File: src/rtl/vx_wb_sink_pkg.sv
`default_nettype none
// ============================================================================
// Module      : vx_wb_sink_pkg
// Description : Shared widths, beat layout and the per-warp packet-tracking
//               state for the writeback sink.
//               ISSUE_WIS_W   - warp-in-slot index width
//               RRS_WIS_W     - rename/release slot id width
//               wb_sink_beat_t - buffered beat (uuid and PC are not kept)
// Revision    : 1.0 - initial release
// ============================================================================
package vx_wb_sink_pkg;

    localparam int NUM_THREADS   = 2;
    localparam int XLEN          = 32;
    localparam int NR_BITS       = 5;
    localparam int ISSUE_WIS_W   = 2;
    localparam int RRS_WIS_W     = 2;
    localparam int UUID_W        = 44;
    localparam int PC_W          = 32;
    localparam int PERF_CTR_BITS = 16;
    localparam int NUM_WIS       = 1 << ISSUE_WIS_W;

    typedef enum logic [0:0] {
        WB_SINK_IDLE   = 1'b0,
        WB_SINK_IN_PKT = 1'b1
    } wb_sink_state_e;

    typedef struct packed {
        logic [ISSUE_WIS_W-1:0]      wis;
        logic [NUM_THREADS-1:0]      tmask;
        logic [NR_BITS-1:0]          rd;
        logic [NUM_THREADS*XLEN-1:0] data;
        logic                        sop;
        logic                        eop;
        logic [RRS_WIS_W-1:0]        rrs_id;
    } wb_sink_beat_t;

    // Packet sequencing: a violation always returns the warp to IDLE so the
    // next well-formed packet starts cleanly.
    function automatic wb_sink_state_e wb_sink_next_state(
        input  wb_sink_state_e cur,
        input  logic           sop,
        input  logic           eop,
        output logic           proto_err
    );
        wb_sink_state_e nxt;
        proto_err = 1'b0;
        nxt       = cur;
        case (cur)
            WB_SINK_IDLE: begin
                if (!sop) begin
                    proto_err = 1'b1;
                    nxt       = WB_SINK_IDLE;
                end else if (!eop) begin
                    nxt = WB_SINK_IN_PKT;
                end
            end
            WB_SINK_IN_PKT: begin
                if (sop) begin
                    proto_err = 1'b1;
                    nxt       = WB_SINK_IDLE;
                end else if (eop) begin
                    nxt = WB_SINK_IDLE;
                end
            end
        endcase
        return nxt;
    endfunction

endpackage

`default_nettype wire

File: src/rtl/vx_writeback_if.sv
`default_nettype none
// ============================================================================
// Module      : vx_writeback_if
// Description : Writeback beat bundle. No ready signal: the slave must take
//               every valid beat.
// Revision    : 1.0 - initial release
// ============================================================================
interface vx_writeback_if;
    import vx_wb_sink_pkg::*;

    logic                              valid;
    logic [UUID_W-1:0]                 uuid;
    logic [ISSUE_WIS_W-1:0]            wis;
    logic [NUM_THREADS-1:0]            tmask;
    logic [PC_W-1:0]                   PC;
    logic [NR_BITS-1:0]                rd;
    logic [NUM_THREADS-1:0][XLEN-1:0]  data;
    logic                              sop;
    logic                              eop;
    logic [RRS_WIS_W-1:0]              rrs_id;

    modport master (output valid, uuid, wis, tmask, PC, rd, data, sop, eop, rrs_id);
    modport slave  (input  valid, uuid, wis, tmask, PC, rd, data, sop, eop, rrs_id);
endinterface

`default_nettype wire

File: src/rtl/vx_wb_sink_fifo_queue.sv
`default_nettype none
// ============================================================================
// Module      : vx_wb_sink_fifo_queue
// Description : Circular beat buffer with combinational head read.
//               Ports: clk, rst (sync, active-high), i_push/i_data,
//               i_pop/o_data, o_empty, o_full.
//               Push and pop may occur in the same cycle, including when full.
// Revision    : 1.0 - initial release
// ============================================================================
module vx_wb_sink_fifo_queue #(
    parameter int DATAW = 1,
    parameter int DEPTH = 4
) (
    input  logic             clk,
    input  logic             rst,
    input  logic             i_push,
    input  logic [DATAW-1:0] i_data,
    input  logic             i_pop,
    output logic [DATAW-1:0] o_data,
    output logic             o_empty,
    output logic             o_full
);

    localparam int ADDRW = $clog2(DEPTH);

    logic [DATAW-1:0] r_mem [DEPTH];
    logic [ADDRW-1:0] r_wr_ptr;
    logic [ADDRW-1:0] r_rd_ptr;
    logic [ADDRW:0]   r_count;

    always_ff @(posedge clk) begin
        if (rst) begin
            r_wr_ptr <= '0;
            r_rd_ptr <= '0;
            r_count  <= '0;
        end else begin
            if (i_push) r_wr_ptr <= r_wr_ptr + 1'b1;
            if (i_pop)  r_rd_ptr <= r_rd_ptr + 1'b1;
            case ({i_push, i_pop})
                2'b10:   r_count <= r_count + 1'b1;
                2'b01:   r_count <= r_count - 1'b1;
                default: r_count <= r_count;
            endcase
        end
    end

    // Storage needs no reset: occupancy alone decides what is visible.
    always_ff @(posedge clk) begin
        if (i_push) r_mem[r_wr_ptr] <= i_data;
    end

    assign o_data  = r_mem[r_rd_ptr];
    assign o_empty = (r_count == '0);
    assign o_full  = (r_count == (ADDRW+1)'(DEPTH));

endmodule

`default_nettype wire

File: src/rtl/vx_wb_sink.sv
`default_nettype none
// ============================================================================
// Module      : vx_wb_sink
// Description : Buffers writeback beats and forwards them to the register
//               file; x0 writes are drained silently. Releases the scoreboard
//               entry when an eop beat drains and tracks sop/eop sequencing
//               per warp.
//   clk, reset (sync, active-low)
//   writeback_if                  - inbound beats, no backpressure
//   rf_wr_valid/ready, rf_wr_*    - register-file write port
//   release_valid, release_*      - one-cycle scoreboard release
//   err_overflow, err_proto       - sticky error flags
//   perf_beats, perf_stalls       - present only with WB_SINK_PERF_EN
// Revision    : 1.0 - initial release
// ============================================================================
module vx_wb_sink
    import vx_wb_sink_pkg::*;
#(
    parameter int    DEPTH       = 4,
    parameter string INSTANCE_ID = ""
) (
    input  logic                             clk,
    input  logic                             reset,
    vx_writeback_if.slave                    writeback_if,
    output logic                             rf_wr_valid,
    input  logic                             rf_wr_ready,
    output logic [ISSUE_WIS_W-1:0]           rf_wr_wis,
    output logic [NR_BITS-1:0]               rf_wr_rd,
    output logic [NUM_THREADS-1:0]           rf_wr_tmask,
    output logic [NUM_THREADS-1:0][XLEN-1:0] rf_wr_data,
    output logic                             release_valid,
    output logic [ISSUE_WIS_W-1:0]           release_wis,
    output logic [NR_BITS-1:0]               release_rd,
    output logic [RRS_WIS_W-1:0]             release_rrs_id,
    output logic                             err_overflow,
    output logic                             err_proto
`ifdef WB_SINK_PERF_EN
    ,
    output logic [PERF_CTR_BITS-1:0]         perf_beats,
    output logic [PERF_CTR_BITS-1:0]         perf_stalls
`endif
);

    wb_sink_beat_t  w_in_beat;
    wb_sink_beat_t  w_head;
    logic           w_rst;
    logic           w_empty;
    logic           w_full;
    logic           w_in_valid;
    logic           w_head_valid;
    logic           w_is_x0;
    logic           w_push;
    logic           w_pop;
    logic           w_drop;
    logic           w_proto_err;
    logic           w_unused;
    wb_sink_state_e r_state      [NUM_WIS];
    wb_sink_state_e w_state_next [NUM_WIS];
    logic           r_err_overflow;
    logic           r_err_proto;

    assign w_unused = &{1'b0, writeback_if.uuid, writeback_if.PC};

    assign w_in_beat = '{
        wis:    writeback_if.wis,
        tmask:  writeback_if.tmask,
        rd:     writeback_if.rd,
        data:   writeback_if.data,
        sop:    writeback_if.sop,
        eop:    writeback_if.eop,
        rrs_id: writeback_if.rrs_id
    };

    assign w_rst = !reset;

    vx_wb_sink_fifo_queue #(
        .DATAW ($bits(wb_sink_beat_t)),
        .DEPTH (DEPTH)
    ) u_fifo (
        .clk     (clk),
        .rst     (w_rst),
        .i_push  (w_push),
        .i_data  (w_in_beat),
        .i_pop   (w_pop),
        .o_data  (w_head),
        .o_empty (w_empty),
        .o_full  (w_full)
    );

    // Gating with reset keeps the head invisible while reset is held, so no
    // write or release escapes in the cycle that discards the buffer.
    assign w_head_valid = !w_empty && reset;
    assign w_in_valid   = writeback_if.valid && reset;
    assign w_is_x0      = (w_head.rd == '0);
    assign w_pop        = w_head_valid && (w_is_x0 || rf_wr_ready);
    // A pop in the same cycle frees the slot the incoming beat needs.
    assign w_push       = w_in_valid && (!w_full || w_pop);
    assign w_drop       = w_in_valid && w_full && !w_pop;

    assign rf_wr_valid    = w_head_valid && !w_is_x0;
    assign rf_wr_wis      = rf_wr_valid ? w_head.wis   : '0;
    assign rf_wr_rd       = rf_wr_valid ? w_head.rd    : '0;
    assign rf_wr_tmask    = rf_wr_valid ? w_head.tmask : '0;
    assign rf_wr_data     = rf_wr_valid ? w_head.data  : '0;

    assign release_valid  = w_pop && w_head.eop;
    assign release_wis    = release_valid ? w_head.wis    : '0;
    assign release_rd     = release_valid ? w_head.rd     : '0;
    assign release_rrs_id = release_valid ? w_head.rrs_id : '0;

    // Only the warp of an accepted beat advances; dropped beats leave it alone.
    always_comb begin
        w_state_next = r_state;
        w_proto_err  = 1'b0;
        if (w_push) begin
            w_state_next[w_in_beat.wis] = wb_sink_next_state(
                r_state[w_in_beat.wis], w_in_beat.sop, w_in_beat.eop, w_proto_err);
        end
    end

    always_ff @(posedge clk) begin
        if (!reset) begin
            for (int i = 0; i < NUM_WIS; i++) begin
                r_state[i] <= WB_SINK_IDLE;
            end
            r_err_overflow <= 1'b0;
            r_err_proto    <= 1'b0;
        end else begin
            r_state        <= w_state_next;
            r_err_overflow <= r_err_overflow | w_drop;
            r_err_proto    <= r_err_proto | w_proto_err;
        end
    end

    assign err_overflow = r_err_overflow;
    assign err_proto    = r_err_proto;

`ifdef WB_SINK_PERF_EN
    logic [PERF_CTR_BITS-1:0] r_perf_beats;
    logic [PERF_CTR_BITS-1:0] r_perf_stalls;

    always_ff @(posedge clk) begin
        if (!reset) begin
            r_perf_beats  <= '0;
            r_perf_stalls <= '0;
        end else begin
            if (w_push)                      r_perf_beats  <= r_perf_beats + 1'b1;
            if (rf_wr_valid && !rf_wr_ready) r_perf_stalls <= r_perf_stalls + 1'b1;
        end
    end

    assign perf_beats  = r_perf_beats;
    assign perf_stalls = r_perf_stalls;
`endif

`ifndef SYNTHESIS
    always_ff @(posedge clk) begin
        assert ((DEPTH >= 2) && ((DEPTH & (DEPTH - 1)) == 0))
            else $error("%s: DEPTH must be a power of two >= 2", INSTANCE_ID);
        if (reset) begin
            assert (!(w_pop && w_empty))
                else $error("%s: pop from empty beat buffer", INSTANCE_ID);
        end
    end
`endif

endmodule

`default_nettype wire
File: src/flat_wrapper.sv
// flat-port wrapper written by rule: the top's interface ports become plain ports
module vx_wb_sink_flat import vx_wb_sink_pkg::*;
#(
    parameter int    DEPTH       = 4,
    parameter string INSTANCE_ID = ""
)
  (clk, reset, rf_wr_valid, rf_wr_ready, rf_wr_wis, rf_wr_rd, rf_wr_tmask, rf_wr_data, release_valid, release_wis, release_rd, release_rrs_id, err_overflow, err_proto, writeback_if_valid, writeback_if_uuid, writeback_if_wis, writeback_if_tmask, writeback_if_PC, writeback_if_rd, writeback_if_data, writeback_if_sop, writeback_if_eop, writeback_if_rrs_id);
  vx_writeback_if writeback_if_i ();
  input  logic clk;
  input  logic reset;
  output logic rf_wr_valid;
  input  logic rf_wr_ready;
  output logic [ISSUE_WIS_W-1:0] rf_wr_wis;
  output logic [NR_BITS-1:0] rf_wr_rd;
  output logic [NUM_THREADS-1:0] rf_wr_tmask;
  output logic [NUM_THREADS-1:0][XLEN-1:0] rf_wr_data;
  output logic release_valid;
  output logic [ISSUE_WIS_W-1:0] release_wis;
  output logic [NR_BITS-1:0] release_rd;
  output logic [RRS_WIS_W-1:0] release_rrs_id;
  output logic err_overflow;
  output logic err_proto;
  input wire logic [$bits(writeback_if_i.valid)-1:0] writeback_if_valid;
  input wire logic [$bits(writeback_if_i.uuid)-1:0] writeback_if_uuid;
  input wire logic [$bits(writeback_if_i.wis)-1:0] writeback_if_wis;
  input wire logic [$bits(writeback_if_i.tmask)-1:0] writeback_if_tmask;
  input wire logic [$bits(writeback_if_i.PC)-1:0] writeback_if_PC;
  input wire logic [$bits(writeback_if_i.rd)-1:0] writeback_if_rd;
  input wire logic [$bits(writeback_if_i.data)-1:0] writeback_if_data;
  input wire logic [$bits(writeback_if_i.sop)-1:0] writeback_if_sop;
  input wire logic [$bits(writeback_if_i.eop)-1:0] writeback_if_eop;
  input wire logic [$bits(writeback_if_i.rrs_id)-1:0] writeback_if_rrs_id;
  assign writeback_if_i.valid = writeback_if_valid;
  assign writeback_if_i.uuid = writeback_if_uuid;
  assign writeback_if_i.wis = writeback_if_wis;
  assign writeback_if_i.tmask = writeback_if_tmask;
  assign writeback_if_i.PC = writeback_if_PC;
  assign writeback_if_i.rd = writeback_if_rd;
  assign writeback_if_i.data = writeback_if_data;
  assign writeback_if_i.sop = writeback_if_sop;
  assign writeback_if_i.eop = writeback_if_eop;
  assign writeback_if_i.rrs_id = writeback_if_rrs_id;
  vx_wb_sink #(.DEPTH(DEPTH), .INSTANCE_ID(INSTANCE_ID)) u_core (.clk(clk), .reset(reset), .writeback_if(writeback_if_i), .rf_wr_valid(rf_wr_valid), .rf_wr_ready(rf_wr_ready), .rf_wr_wis(rf_wr_wis), .rf_wr_rd(rf_wr_rd), .rf_wr_tmask(rf_wr_tmask), .rf_wr_data(rf_wr_data), .release_valid(release_valid), .release_wis(release_wis), .release_rd(release_rd), .release_rrs_id(release_rrs_id), .err_overflow(err_overflow), .err_proto(err_proto));
endmodule
File: config.mk
export PLATFORM = ihp-sg13g2
export DESIGN_NAME = vx_wb_sink_flat
export DESIGN_NICKNAME = d
export VERILOG_FILES = /design/src/rtl/vx_wb_sink_pkg.sv /design/src/rtl/vx_writeback_if.sv /design/src/rtl/vx_wb_sink_fifo_queue.sv /design/src/rtl/vx_wb_sink.sv /design/src/flat_wrapper.sv
export SDC_FILE = /design/constraint.sdc
export NUM_CORES = 1
export LEC_CHECK = 0
export BUFFER_PORTS_ARGS = -buffer_cell sg13g2_buf_2
export CORE_UTILIZATION = 58
export CTS_CLUSTER_SIZE = 5
export DETAILED_ROUTE_END_ITERATION = 16
export PLACE_DENSITY = 0.91
export SYNTH_ARGS = -nofsm -noshare
export SYNTH_HDL_FRONTEND = slang
export SYNTH_SLANG_ARGS = --single-unit
File: constraint.sdc
create_clock -name clk -period 2.8 [get_ports clk]
set_input_delay 0.28 -clock clk [delete_from_list [all_inputs] [get_ports clk]]
set_output_delay 0.28 -clock clk [all_outputs]
set_load 0.02 [all_outputs]
==> results of run 1 <==
## cell families after synthesis
group	count (synthesis)	share of synthesized area, %
compound gates	11	0.395
xor+xnor	3	0.164
buf+inv	81	3.86
flops	319	58.7
mux	389	32.3
other cells	1	0.0273
simple gates	127	4.50
## state kept, by name (all words and copies together) (netlist names), named ones only
register                count
u_core.u_fifo.r_mem       304
u_core.r_state              4
u_core.u_fifo.r_count       3
u_core.u_fifo.r_rd_ptr      2
u_core.u_fifo.r_wr_ptr      2
u_core.err_overflow         1
u_core.err_proto            1
## cell type report
class	count	area, µm²
tie	319	2320
clock inverter	1	5.44
fill	1613	11400
inverter	9	49.0
timing repair buffer	265	2260
multi-input combinational	530	9940
sequential	319	15600
clock buffer	81	3650
## metrics by stage
| step | setup WS (ns) | util, % |
|---|---|---|
| 2_1_floorplan | 1.15 | - |
| 3_3_place_gp | 0.470 | 66.8 |
| 3_5_place_dp | 0.408 | 66.8 |
| 4_1_cts | 0.0110 | 74.9 |
| 5_1_grt | 0.0326 | 74.9 |
| 6_report | 0.208 | 74.9 |
## routing by layer
metal | vias to the layer above | wire length, µm
Metal5 | - | 0
Metal3 | 183 | 20500
Metal2 | 4245 | 28600
Metal1 | 4610 | -
Metal4 | 0 | 1280
## power by group
group / switching (mW) / internal (mW) / total [mW]
logic: 1.18 / 1.70 / 2.88
clock network: 1.63 / 4.16 / 5.79
registers: 0.573 / 8.16 / 8.73
total: 3.38 / 14.0 / 17.4
## cell usage in the layout (no fill, tap or decap)
cell type,instances
nand3b_1,4
dfrbpq_1,319
buf_4,1
nor3_2,2
or3_1,1
inv_1,10
buf_1,88
nor3_1,7
o21ai_1,4
buf_8,2
buf_16,80
tiehi,319
buf_2,175
and3_1,2
or4_1,1
nor4_1,1
a21oi_1,5
xnor2_1,3
or2_1,1
a22oi_1,1
nand2b_1,3
nand3_1,2
a21o_1,1
nand2_1,2
nor2_1,8
and2_1,90
mux2_1,312
mux4_1,77
nand4_1,2
nor4_2,1
## cells in the mapped netlist, drive strengths merged, types with 3 or more instances
| master | number |
|---|---|
| nand2b | 3 |
| nand3b | 4 |
| dfrbpq | 319 |
| and2 | 90 |
| o21ai | 4 |
| a21oi | 5 |
| xnor2 | 3 |
| nor3 | 9 |
| mux2 | 312 |
| inv | 9 |
| mux4 | 77 |
| nor2 | 8 |
| buf | 72 |
## final timing paths
check	end	cells after the start	slack, ns	start
worst max register to register	u_core.u_fifo.r_mem[3][60]	8	0.36	flop
worst min-delay path	u_core.u_fifo.r_mem[2][46]	2	0.11	writeback_if_data[42]
worst max-delay path	rf_wr_data[8]	6	0.21	flop
worst min register to register	u_core.err_overflow	2	0.30	u_core.err_overflow
==> flow_metrics.py, run 1 <==
metrics = {
    "sta": {
        "setup_viol": 0,
        "finalCritPeriodShare_pct": 92.6,
        "relSlewSlack_pct": 81.7,
        "fmaxAchievable_ghz": 0.386,
        "drv_fanout": 1,
        "holdWs_ns": 0.107,
        "fin_tns_setup_ns": 0,
        "rsz0062_at_grt": "false",
        "clock_skew_ns": 0.00762,
        "min_period_ns": 2.59,
        "finalMaxSlewViolations": 0,
        "tightest_slew_ns": 0.458,
        "finalHoldViolations": 0,
    },
    "pwr": {
        "total_power_mw": 17.4,
        "p_leak_nw": 1020,
        "pwr_density_cell_nw_per_um2": 514,
        "vdd_drop_max_uv": 10400,
    },
    "synthesis": {
        "syn_area_per_cell_um2": 28.6,
        "ys_types": 29,
        "syn_area_um2": 26600,
        "netlist_instances": 931,
        "synthTopCellsByArea": "dfrbpq_1, mux2_1, mux4_1",
        "yosysSeqAreaShare_pct": 58.7,
        "synth_top_area_share_pct": 58.7,
        "ys_warn_count": 1,
        "ys.flop_type": "dfrbpq_1",
        "yosysTopAreaCell": "dfrbpq_1",
        "ys_ff_latch": 319,
    },
    "clock_network": {
        "hold_buffers": 0,
        "clock-sinks": 319,
        "cts_tree": "done",
        "htree_levels": 4,
        "clkSlewWorstSetupHoldPaths_ns": 0.02,
        "cts_setup_buffers": 0,
        "cts_buffers": 81,
        "cts_resized": 0,
        "clk_path_buf_depth": 3,
        "cts_root_buffer": "buf_8",
        "clock_latency_ns": 0.39,
    },
    "worst_setup_path": {
        "cp_slowest_cell": "buf_1",
        "required_ns": 2.52,
        "cp_top_family": "buffers and inverters",
        "crit_chain": "buf_1 -> buf_1 -> buf_1 -> mux4_1 -> and2_1 -> buf_2",
        "start_kind": "flop",
        "cpMostUsedCell": "buf_1",
        "arrival_ns": 2.31,
        "path_class": "flop to output pin",
        "crit_fanout": 8,
        "crit_buf_inv": 4,
        "slowest_delay_ns": 0.42,
        "cp-end-kind": "output pin",
    },
    "finish": {
        "nNetsFinal": 1682,
        "area_growth_pct": 27.3,
        "design_area_um2": 33900,
        "drive_above_1_share_pct": 17.1,
        "final_cells": 1524,
        "diodes": 0,
    },
    "placed_design": {
        "place.gp.congestion": 0.511,
        "place_area_um2": 30200,
        "port_buffers": 166,
        "dp_hpwl_um": 35300,
        "placedCellCount": 1442,
    },
    "grt": {
        "grt_overflow": 0,
        "grt_pass1_wl_um": 76400,
        "antenna_found_initial": 0,
        "busiest_layer": "Metal2",
        "grt_use_metal2_pct": 28.4,
        "grt_pass1_vias": 9878,
        "grt_max_degree": 17,
        "use_metal4_pct": 0.260,
        "use_metal3_pct": 15.7,
        "grt_usage_pct": 10.8,
    },
    "die": {
        "initial_core_util_pct": 58.8,
        "coreArea_um2": 45200,
        "io_pins": 243,
        "fp.dieW_um": 249,
        "n_tap_cell": 0,
        "die-area_um2": 62100,
        "fp-row-count": 56,
        "fp.dieH_um": 249,
    },
    "detailed_routing": {
        "route.detailed.drc": 0,
        "num_vias": 9038,
        "wl_um": 50400,
        "wl_per_cell_um": 33.1,
        "drt_iter0_drc": 456,
        "viasPerCell": 5.93,
        "ant_nets": 0,
        "drtPass1Iterations": 4,
    },
    "job": {
        "drv_cap": 0,
    },
    "status": {
        "outcome": "complete, but fails checks",
        "violations": "fanout limit",
    },
    "min_path": {
        "min_path_type": "input port to flop",
    },
}
No activity file was read; power rests on OpenSTA's default activity.
==> inputs of run 2 (changes only) <==
--- a/config.mk
+++ b/config.mk
@@ -9,7 +9,7 @@
 export CORE_UTILIZATION = 58
 export CTS_CLUSTER_SIZE = 5
 export DETAILED_ROUTE_END_ITERATION = 16
-export PLACE_DENSITY = 0.91
+export PLACE_DENSITY = 0.82
 export SYNTH_ARGS = -nofsm -noshare
 export SYNTH_HDL_FRONTEND = slang
 export SYNTH_SLANG_ARGS = --single-unit
==> flow_metrics.py, run 2 (synthesis gave the netlist of run 1 again) <==
metrics = {
    "status": {
        "outcome": "complete, but fails checks",
        "violations": "fanout limit",
    },
    "job": {
        "drv_cap": 0,
    },
    "die": {
        "io_pins": 243,
        "fp.dieW_um": 249,
        "fp-row-count": 56,
        "n_tap_cell": 0,
        "fp.dieH_um": 249,
        "coreArea_um2": 45200,
        "initial_core_util_pct": 58.8,
        "die-area_um2": 62100,
    },
    "pwr": {
        "p_leak_nw": 1010,
        "vdd_drop_max_uv": 5560,
        "total_power_mw": 17.3,
        "pwr_density_cell_nw_per_um2": 509,
    },
    "finish": {
        "drive_above_1_share_pct": 18.5,
        "largest_reg_flops": 304,
        "area_growth_pct": 27.8,
        "final_cells": 1521,
        "nNetsFinal": 1679,
        "biggestRegsByFlops": "u_core.u_fifo.r_mem (304), u_core.r_state (4), u_core.u_fifo.r_count (3)",
        "diodes": 0,
        "final_cell_mix": "dfrbpq_1, tiehi, mux2_1",
        "top_register": "u_core.u_fifo.r_mem",
        "final_util_pct": 75.2,
    },
    "worst_setup_path": {
        "cp-end-kind": "output pin",
        "r2r_cells": 7,
        "arrival_ns": 2.35,
        "reg2reg_to": "u_core.u_fifo.r_mem[2][29]",
        "reg2reg_slack_ns": 0.38,
        "path_class": "flop to output pin",
        "start_kind": "flop",
        "required_ns": 2.52,
        "crit_fanout": 8,
    },
    "detailed_routing": {
        "wl_um": 45200,
        "ant_nets": 0,
        "route.detailed.drc": 0,
        "drtPass1Iterations": 4,
        "num_vias": 8507,
        "drt_iter0_drc": 338,
        "wl_metal3_um": 20000,
        "wl_metal2_um": 24800,
        "metal4_length_um": 380,
        "viasPerCell": 5.59,
        "wl_per_cell_um": 29.7,
    },
    "placed_design": {
        "port_buffers": 166,
        "placedCellCount": 1439,
        "dp_hpwl_um": 32800,
        "place.gp.congestion": 0.506,
    },
    "sta": {
        "finalCritPeriodShare_pct": 93.8,
        "fmaxAchievable_ghz": 0.381,
        "finalMaxSlewViolations": 0,
        "rsz0062_at_grt": "false",
        "min_period_ns": 2.63,
        "drv_fanout": 1,
        "relSlewSlack_pct": 78.1,
        "holdWs_ns": 0.112,
        "finalHoldViolations": 0,
        "fin_tns_setup_ns": 0,
        "setup_viol": 0,
        "clock_skew_ns": 0.00600,
        "tightest_slew_ns": 0.550,
    },
    "grt": {
        "grt_pass1_wl_um": 70000,
        "grt_usage_pct": 9.64,
        "grt_pass1_vias": 9681,
        "grt_max_degree": 17,
        "antenna_found_initial": 0,
        "grt_overflow": 0,
    },
    "min_path": {
        "hold_start": "writeback_if_data[55]",
        "hold_path_depth": 2,
        "min_path_type": "input port to flop",
        "hold_path_end": "u_core.u_fifo.r_mem[2][59]",
    },
    "clock_network": {
        "clock-sinks": 319,
        "clk_path_buf_depth": 3,
        "cts_root_buffer": "buf_8",
        "cts_tree": "done",
        "clkSlewWorstSetupHoldPaths_ns": 0.02,
        "cts_buffers": 81,
        "clock_latency_ns": 0.38,
        "htree_levels": 4,
    },
}
-- run 2: cell types whose count changed in the layout (fill, tap and decap cells not counted) --
cell,before,now
buf_1,88,64
buf_8,2,9
buf_2,175,183
buf_4,1,7
-- run 2: report_power, final --
part,internal (mW),total (mW),switching (mW)
clock network,4.16,5.79,1.63
logic,1.71,2.83,1.11
registers,8.16,8.69,0.527
-- run 2: worst max path at each step --
stage	startpoint	end	slack [ns]	cells after the start
after floorplan	flop	release_rd[0]	1.15	9
after global placement	flop	rf_wr_data[9]	0.38	6
after detailed placement	flop	u_core.u_fifo.r_mem[2][29]	0.34	7
after CTS	flop	rf_wr_data[0]	0.12	6
after global routing	flop	rf_wr_data[16]	0.03	6
final	flop	rf_wr_data[16]	0.17	6
-- run 2: area by class of cell --
cell class | count | area (µm²)
fill | 1638 | 11200
sequential | 319 | 15600
multi-input combinational | 530 | 9940
clock inverter | 1 | 5.44
clock buffer | 81 | 3650
tie | 319 | 2320
timing repair buffer | 262 | 2410
inverter | 9 | 49.0
-- run 2: repair_timing --
action | 4_1_cts | 5_1_grt
gates resized for setup | 3 | 1
pin swaps | 0 | 0
setup buffers | 0 | 0
hold buffers | 0 | 0
setup endpoints to repair | 15 | 1
-- run 2: layer usage --
layer   vias up  global-route usage (%)  part of all wire (%)
Metal5        -                       0                 0.046
Metal4        3                  0.0281                  0.84
Metal3       66                    15.5                    44
Metal2     3838                    23.8                    55
Metal1     4600                       -                     -
-- run 2: metrics by stage --
stage / area, µm² / setup WS [ns]
final: 34000 / 0.174
after global routing: 34000 / 0.0319
after CTS: 34000 / 0.118
after detailed placement: 30300 / 0.341
after global placement: 30300 / 0.379
after floorplan: 28900 / 1.15
-- run 2: worst max-delay path: stages, from the launching register on --
cell,delay [ns]
dfrbpq_1,0.39
buf_1,0.39
buf_1,0.36
buf_2,0.31
mux4_1,0.31
and2_1,0.10
buf_2,0.10
==> inputs of run 3 (changes only) <==
--- a/config.mk
+++ b/config.mk
@@ -6,10 +6,11 @@
 export NUM_CORES = 1
 export LEC_CHECK = 0
 export BUFFER_PORTS_ARGS = -buffer_cell sg13g2_buf_2
-export CORE_UTILIZATION = 58
+export CORE_UTILIZATION = 45
 export CTS_CLUSTER_SIZE = 5
 export DETAILED_ROUTE_END_ITERATION = 16
-export PLACE_DENSITY = 0.82
+export PLACE_DENSITY = 0.65
+export SLEW_MARGIN = 0
 export SYNTH_ARGS = -nofsm -noshare
 export SYNTH_HDL_FRONTEND = slang
 export SYNTH_SLANG_ARGS = --single-unit
==> flow_metrics.py, run 3 (synthesis gave the netlist of run 1 again) <==
metrics = {
    "worst_setup_path": {
        "reg2reg_slack_ns": 0.49,
        "arrival_ns": 2.32,
        "path_class": "flop to output pin",
        "reg2reg_to": "u_core.u_fifo.r_mem[2][62]",
        "cp-end-kind": "output pin",
        "crit_fanout": 7,
        "r2r_cells": 7,
        "start_kind": "flop",
        "required_ns": 2.52,
    },
    "finish": {
        "design_area_um2": 33800,
        "final_cell_mix": "dfrbpq_1, tiehi, mux2_1",
        "nNetsFinal": 1676,
        "top_register": "u_core.u_fifo.r_mem",
        "drive_above_1_share_pct": 17.4,
        "biggestRegsByFlops": "u_core.u_fifo.r_mem (304), u_core.r_state (4), u_core.u_fifo.r_count (3)",
        "largest_reg_flops": 304,
        "diodes": 0,
        "area_growth_pct": 27.2,
    },
    "pwr": {
        "pwr-share-clk_pct": 33.6,
        "switching_share_pct": 18.5,
        "vdd_drop_max_uv": 13000,
        "p_switching_mw": 3.19,
        "combPwrFrac_pct": 16.2,
        "internal_power_mw": 14.0,
        "power_frac_seq_pct": 50.2,
        "pwr_density_cell_nw_per_um2": 509,
        "p_leak_nw": 1780,
    },
    "grt": {
        "grt_max_degree": 17,
        "grt_pass1_wl_um": 68100,
        "grt_use_metal2_pct": 17.0,
        "grt_pass1_vias": 9541,
        "busiest_layer": "Metal2",
        "use_metal4_pct": 0,
        "grt_overflow": 0,
        "antenna_found_initial": 0,
        "grt_usage_pct": 7.58,
        "use_metal3_pct": 13.5,
    },
    "detailed_routing": {
        "num_vias": 8276,
        "drt_iter0_drc": 273,
        "wl_metal2_um": 22800,
        "viasPerCell": 5.45,
        "drtPass1Iterations": 4,
        "wl_um": 44400,
        "wl_per_cell_um": 29.2,
        "metal4_length_um": 46,
        "ant_nets": 0,
        "wl_metal3_um": 21500,
        "route.detailed.drc": 0,
    },
    "placed_design": {
        "place.gp.congestion": 0.504,
        "port_buffers": 166,
        "dp_hpwl_um": 33300,
        "place_area_um2": 30200,
    },
    "status": {
        "violations": "fanout limit",
        "outcome": "complete, but fails checks",
    },
    "min_path": {
        "hold_path_depth": 2,
        "hold_path_end": "u_core.u_fifo.r_mem[2][71]",
        "min_path_type": "input port to flop",
        "hold_start": "writeback_if_rd[3]",
    },
    "job": {
        "drv_cap": 0,
    },
    "sta": {
        "fmaxAchievable_ghz": 0.385,
        "setup_viol": 0,
        "clock_skew_ns": 0.00860,
        "rsz0062_at_grt": "false",
        "finalHoldViolations": 0,
        "min_period_ns": 2.60,
        "finalMaxSlewViolations": 0,
        "relSlewSlack_pct": 81.1,
        "tightest_slew_ns": 0.474,
        "drv_fanout": 1,
        "finalCritPeriodShare_pct": 92.9,
        "fin_tns_setup_ns": 0,
    },
    "clock_network": {
        "clkSlewWorstSetupHoldPaths_ns": 0.02,
        "clock_latency_ns": 0.39,
        "cts_buffers": 81,
        "cts_setup_buffers": 0,
        "clock-sinks": 319,
        "htree_levels": 4,
        "clk_path_buf_depth": 3,
        "cts_tree": "done",
        "cts_root_buffer": "buf_8",
    },
    "die": {
        "fp-row-count": 63,
        "io_pins": 243,
        "initial_core_util_pct": 46.0,
        "fp.dieH_um": 278,
        "die-area_um2": 77400,
        "fp.dieW_um": 278,
        "n_tap_cell": 0,
        "coreArea_um2": 57800,
    },
}
[run 3: cell count changes in the layout (fill, tap and decap cells not counted)]
cell,change
buf_4,-7
buf_2,-5
buf_1,+15
buf_8,-6
[run 3: timing repair]
item,in CTS,in global routing
gates resized for setup,1,0
endpoints found under the setup margin,3,0
hold buffers,0,0
endpoints found under the hold margin,0,0
[run 3: routing by layer]
metal	vias up	part of all wire, %
Metal5	-	0
Metal1	4603	-
Metal3	20	49
Metal2	3653	51
Metal4	0	0.10
[run 3: how the worst max path moves through the flow]
stage / endpoint / slack [ns] / cells past startpoint
after floorplan: release_rd[0] / 1.15 / 9
after global placement: rf_wr_data[57] / 0.41 / 7
after detailed placement: rf_wr_data[63] / 0.41 / 7
after CTS: rf_wr_data[15] / 0.12 / 6
after global routing: rf_wr_data[15] / 0.02 / 6
final: rf_wr_data[62] / 0.20 / 7
[run 3: worst max-delay path, stage by stage (launching register included)]
cell and delay [ns]:
dfrbpq_1 0.35, buf_2 0.26, buf_1 0.24, buf_1 0.35, buf_2 0.29, mux4_1 0.28
and2_1 0.08, buf_2 0.09
[run 3: through the flow]
step	power, mW	util, %	setup slack, ns	cells	hold slack [ns]
after global placement	11.5	52.2	0.410	1436	0.293
after floorplan	10.7	-	1.15	1249	0.286
after CTS	17.3	58.5	0.123	1518	0.0643
after global routing	17.8	58.5	0.0230	1518	0.0580
final	17.2	58.5	0.200	1518	0.106
after detailed placement	11.5	52.2	0.412	1436	0.284
[run 3: power groups by stage]
| stage | sequential [mW] | combinational [mW] | clock (mW) |
|---|---|---|---|
| final | 8.65 | 2.79 | 5.78 |
| after global routing | 8.77 | 3.04 | 6.04 |
| after CTS | 8.66 | 2.84 | 5.85 |
| after detailed placement | 8.70 | 2.81 | 0 |
| after global placement | 8.67 | 2.78 | 0 |
| after floorplan | 8.50 | 2.21 | 0 |
[run 3: layout make-up]
class	instances	area (µm²)
fill	2782	24000
sequential	319	15600
multi-input combinational	530	9940
clock buffer	81	3650
tie	319	2320
timing repair buffer	259	2240
inverter	9	49.0
clock inverter	1	5.44
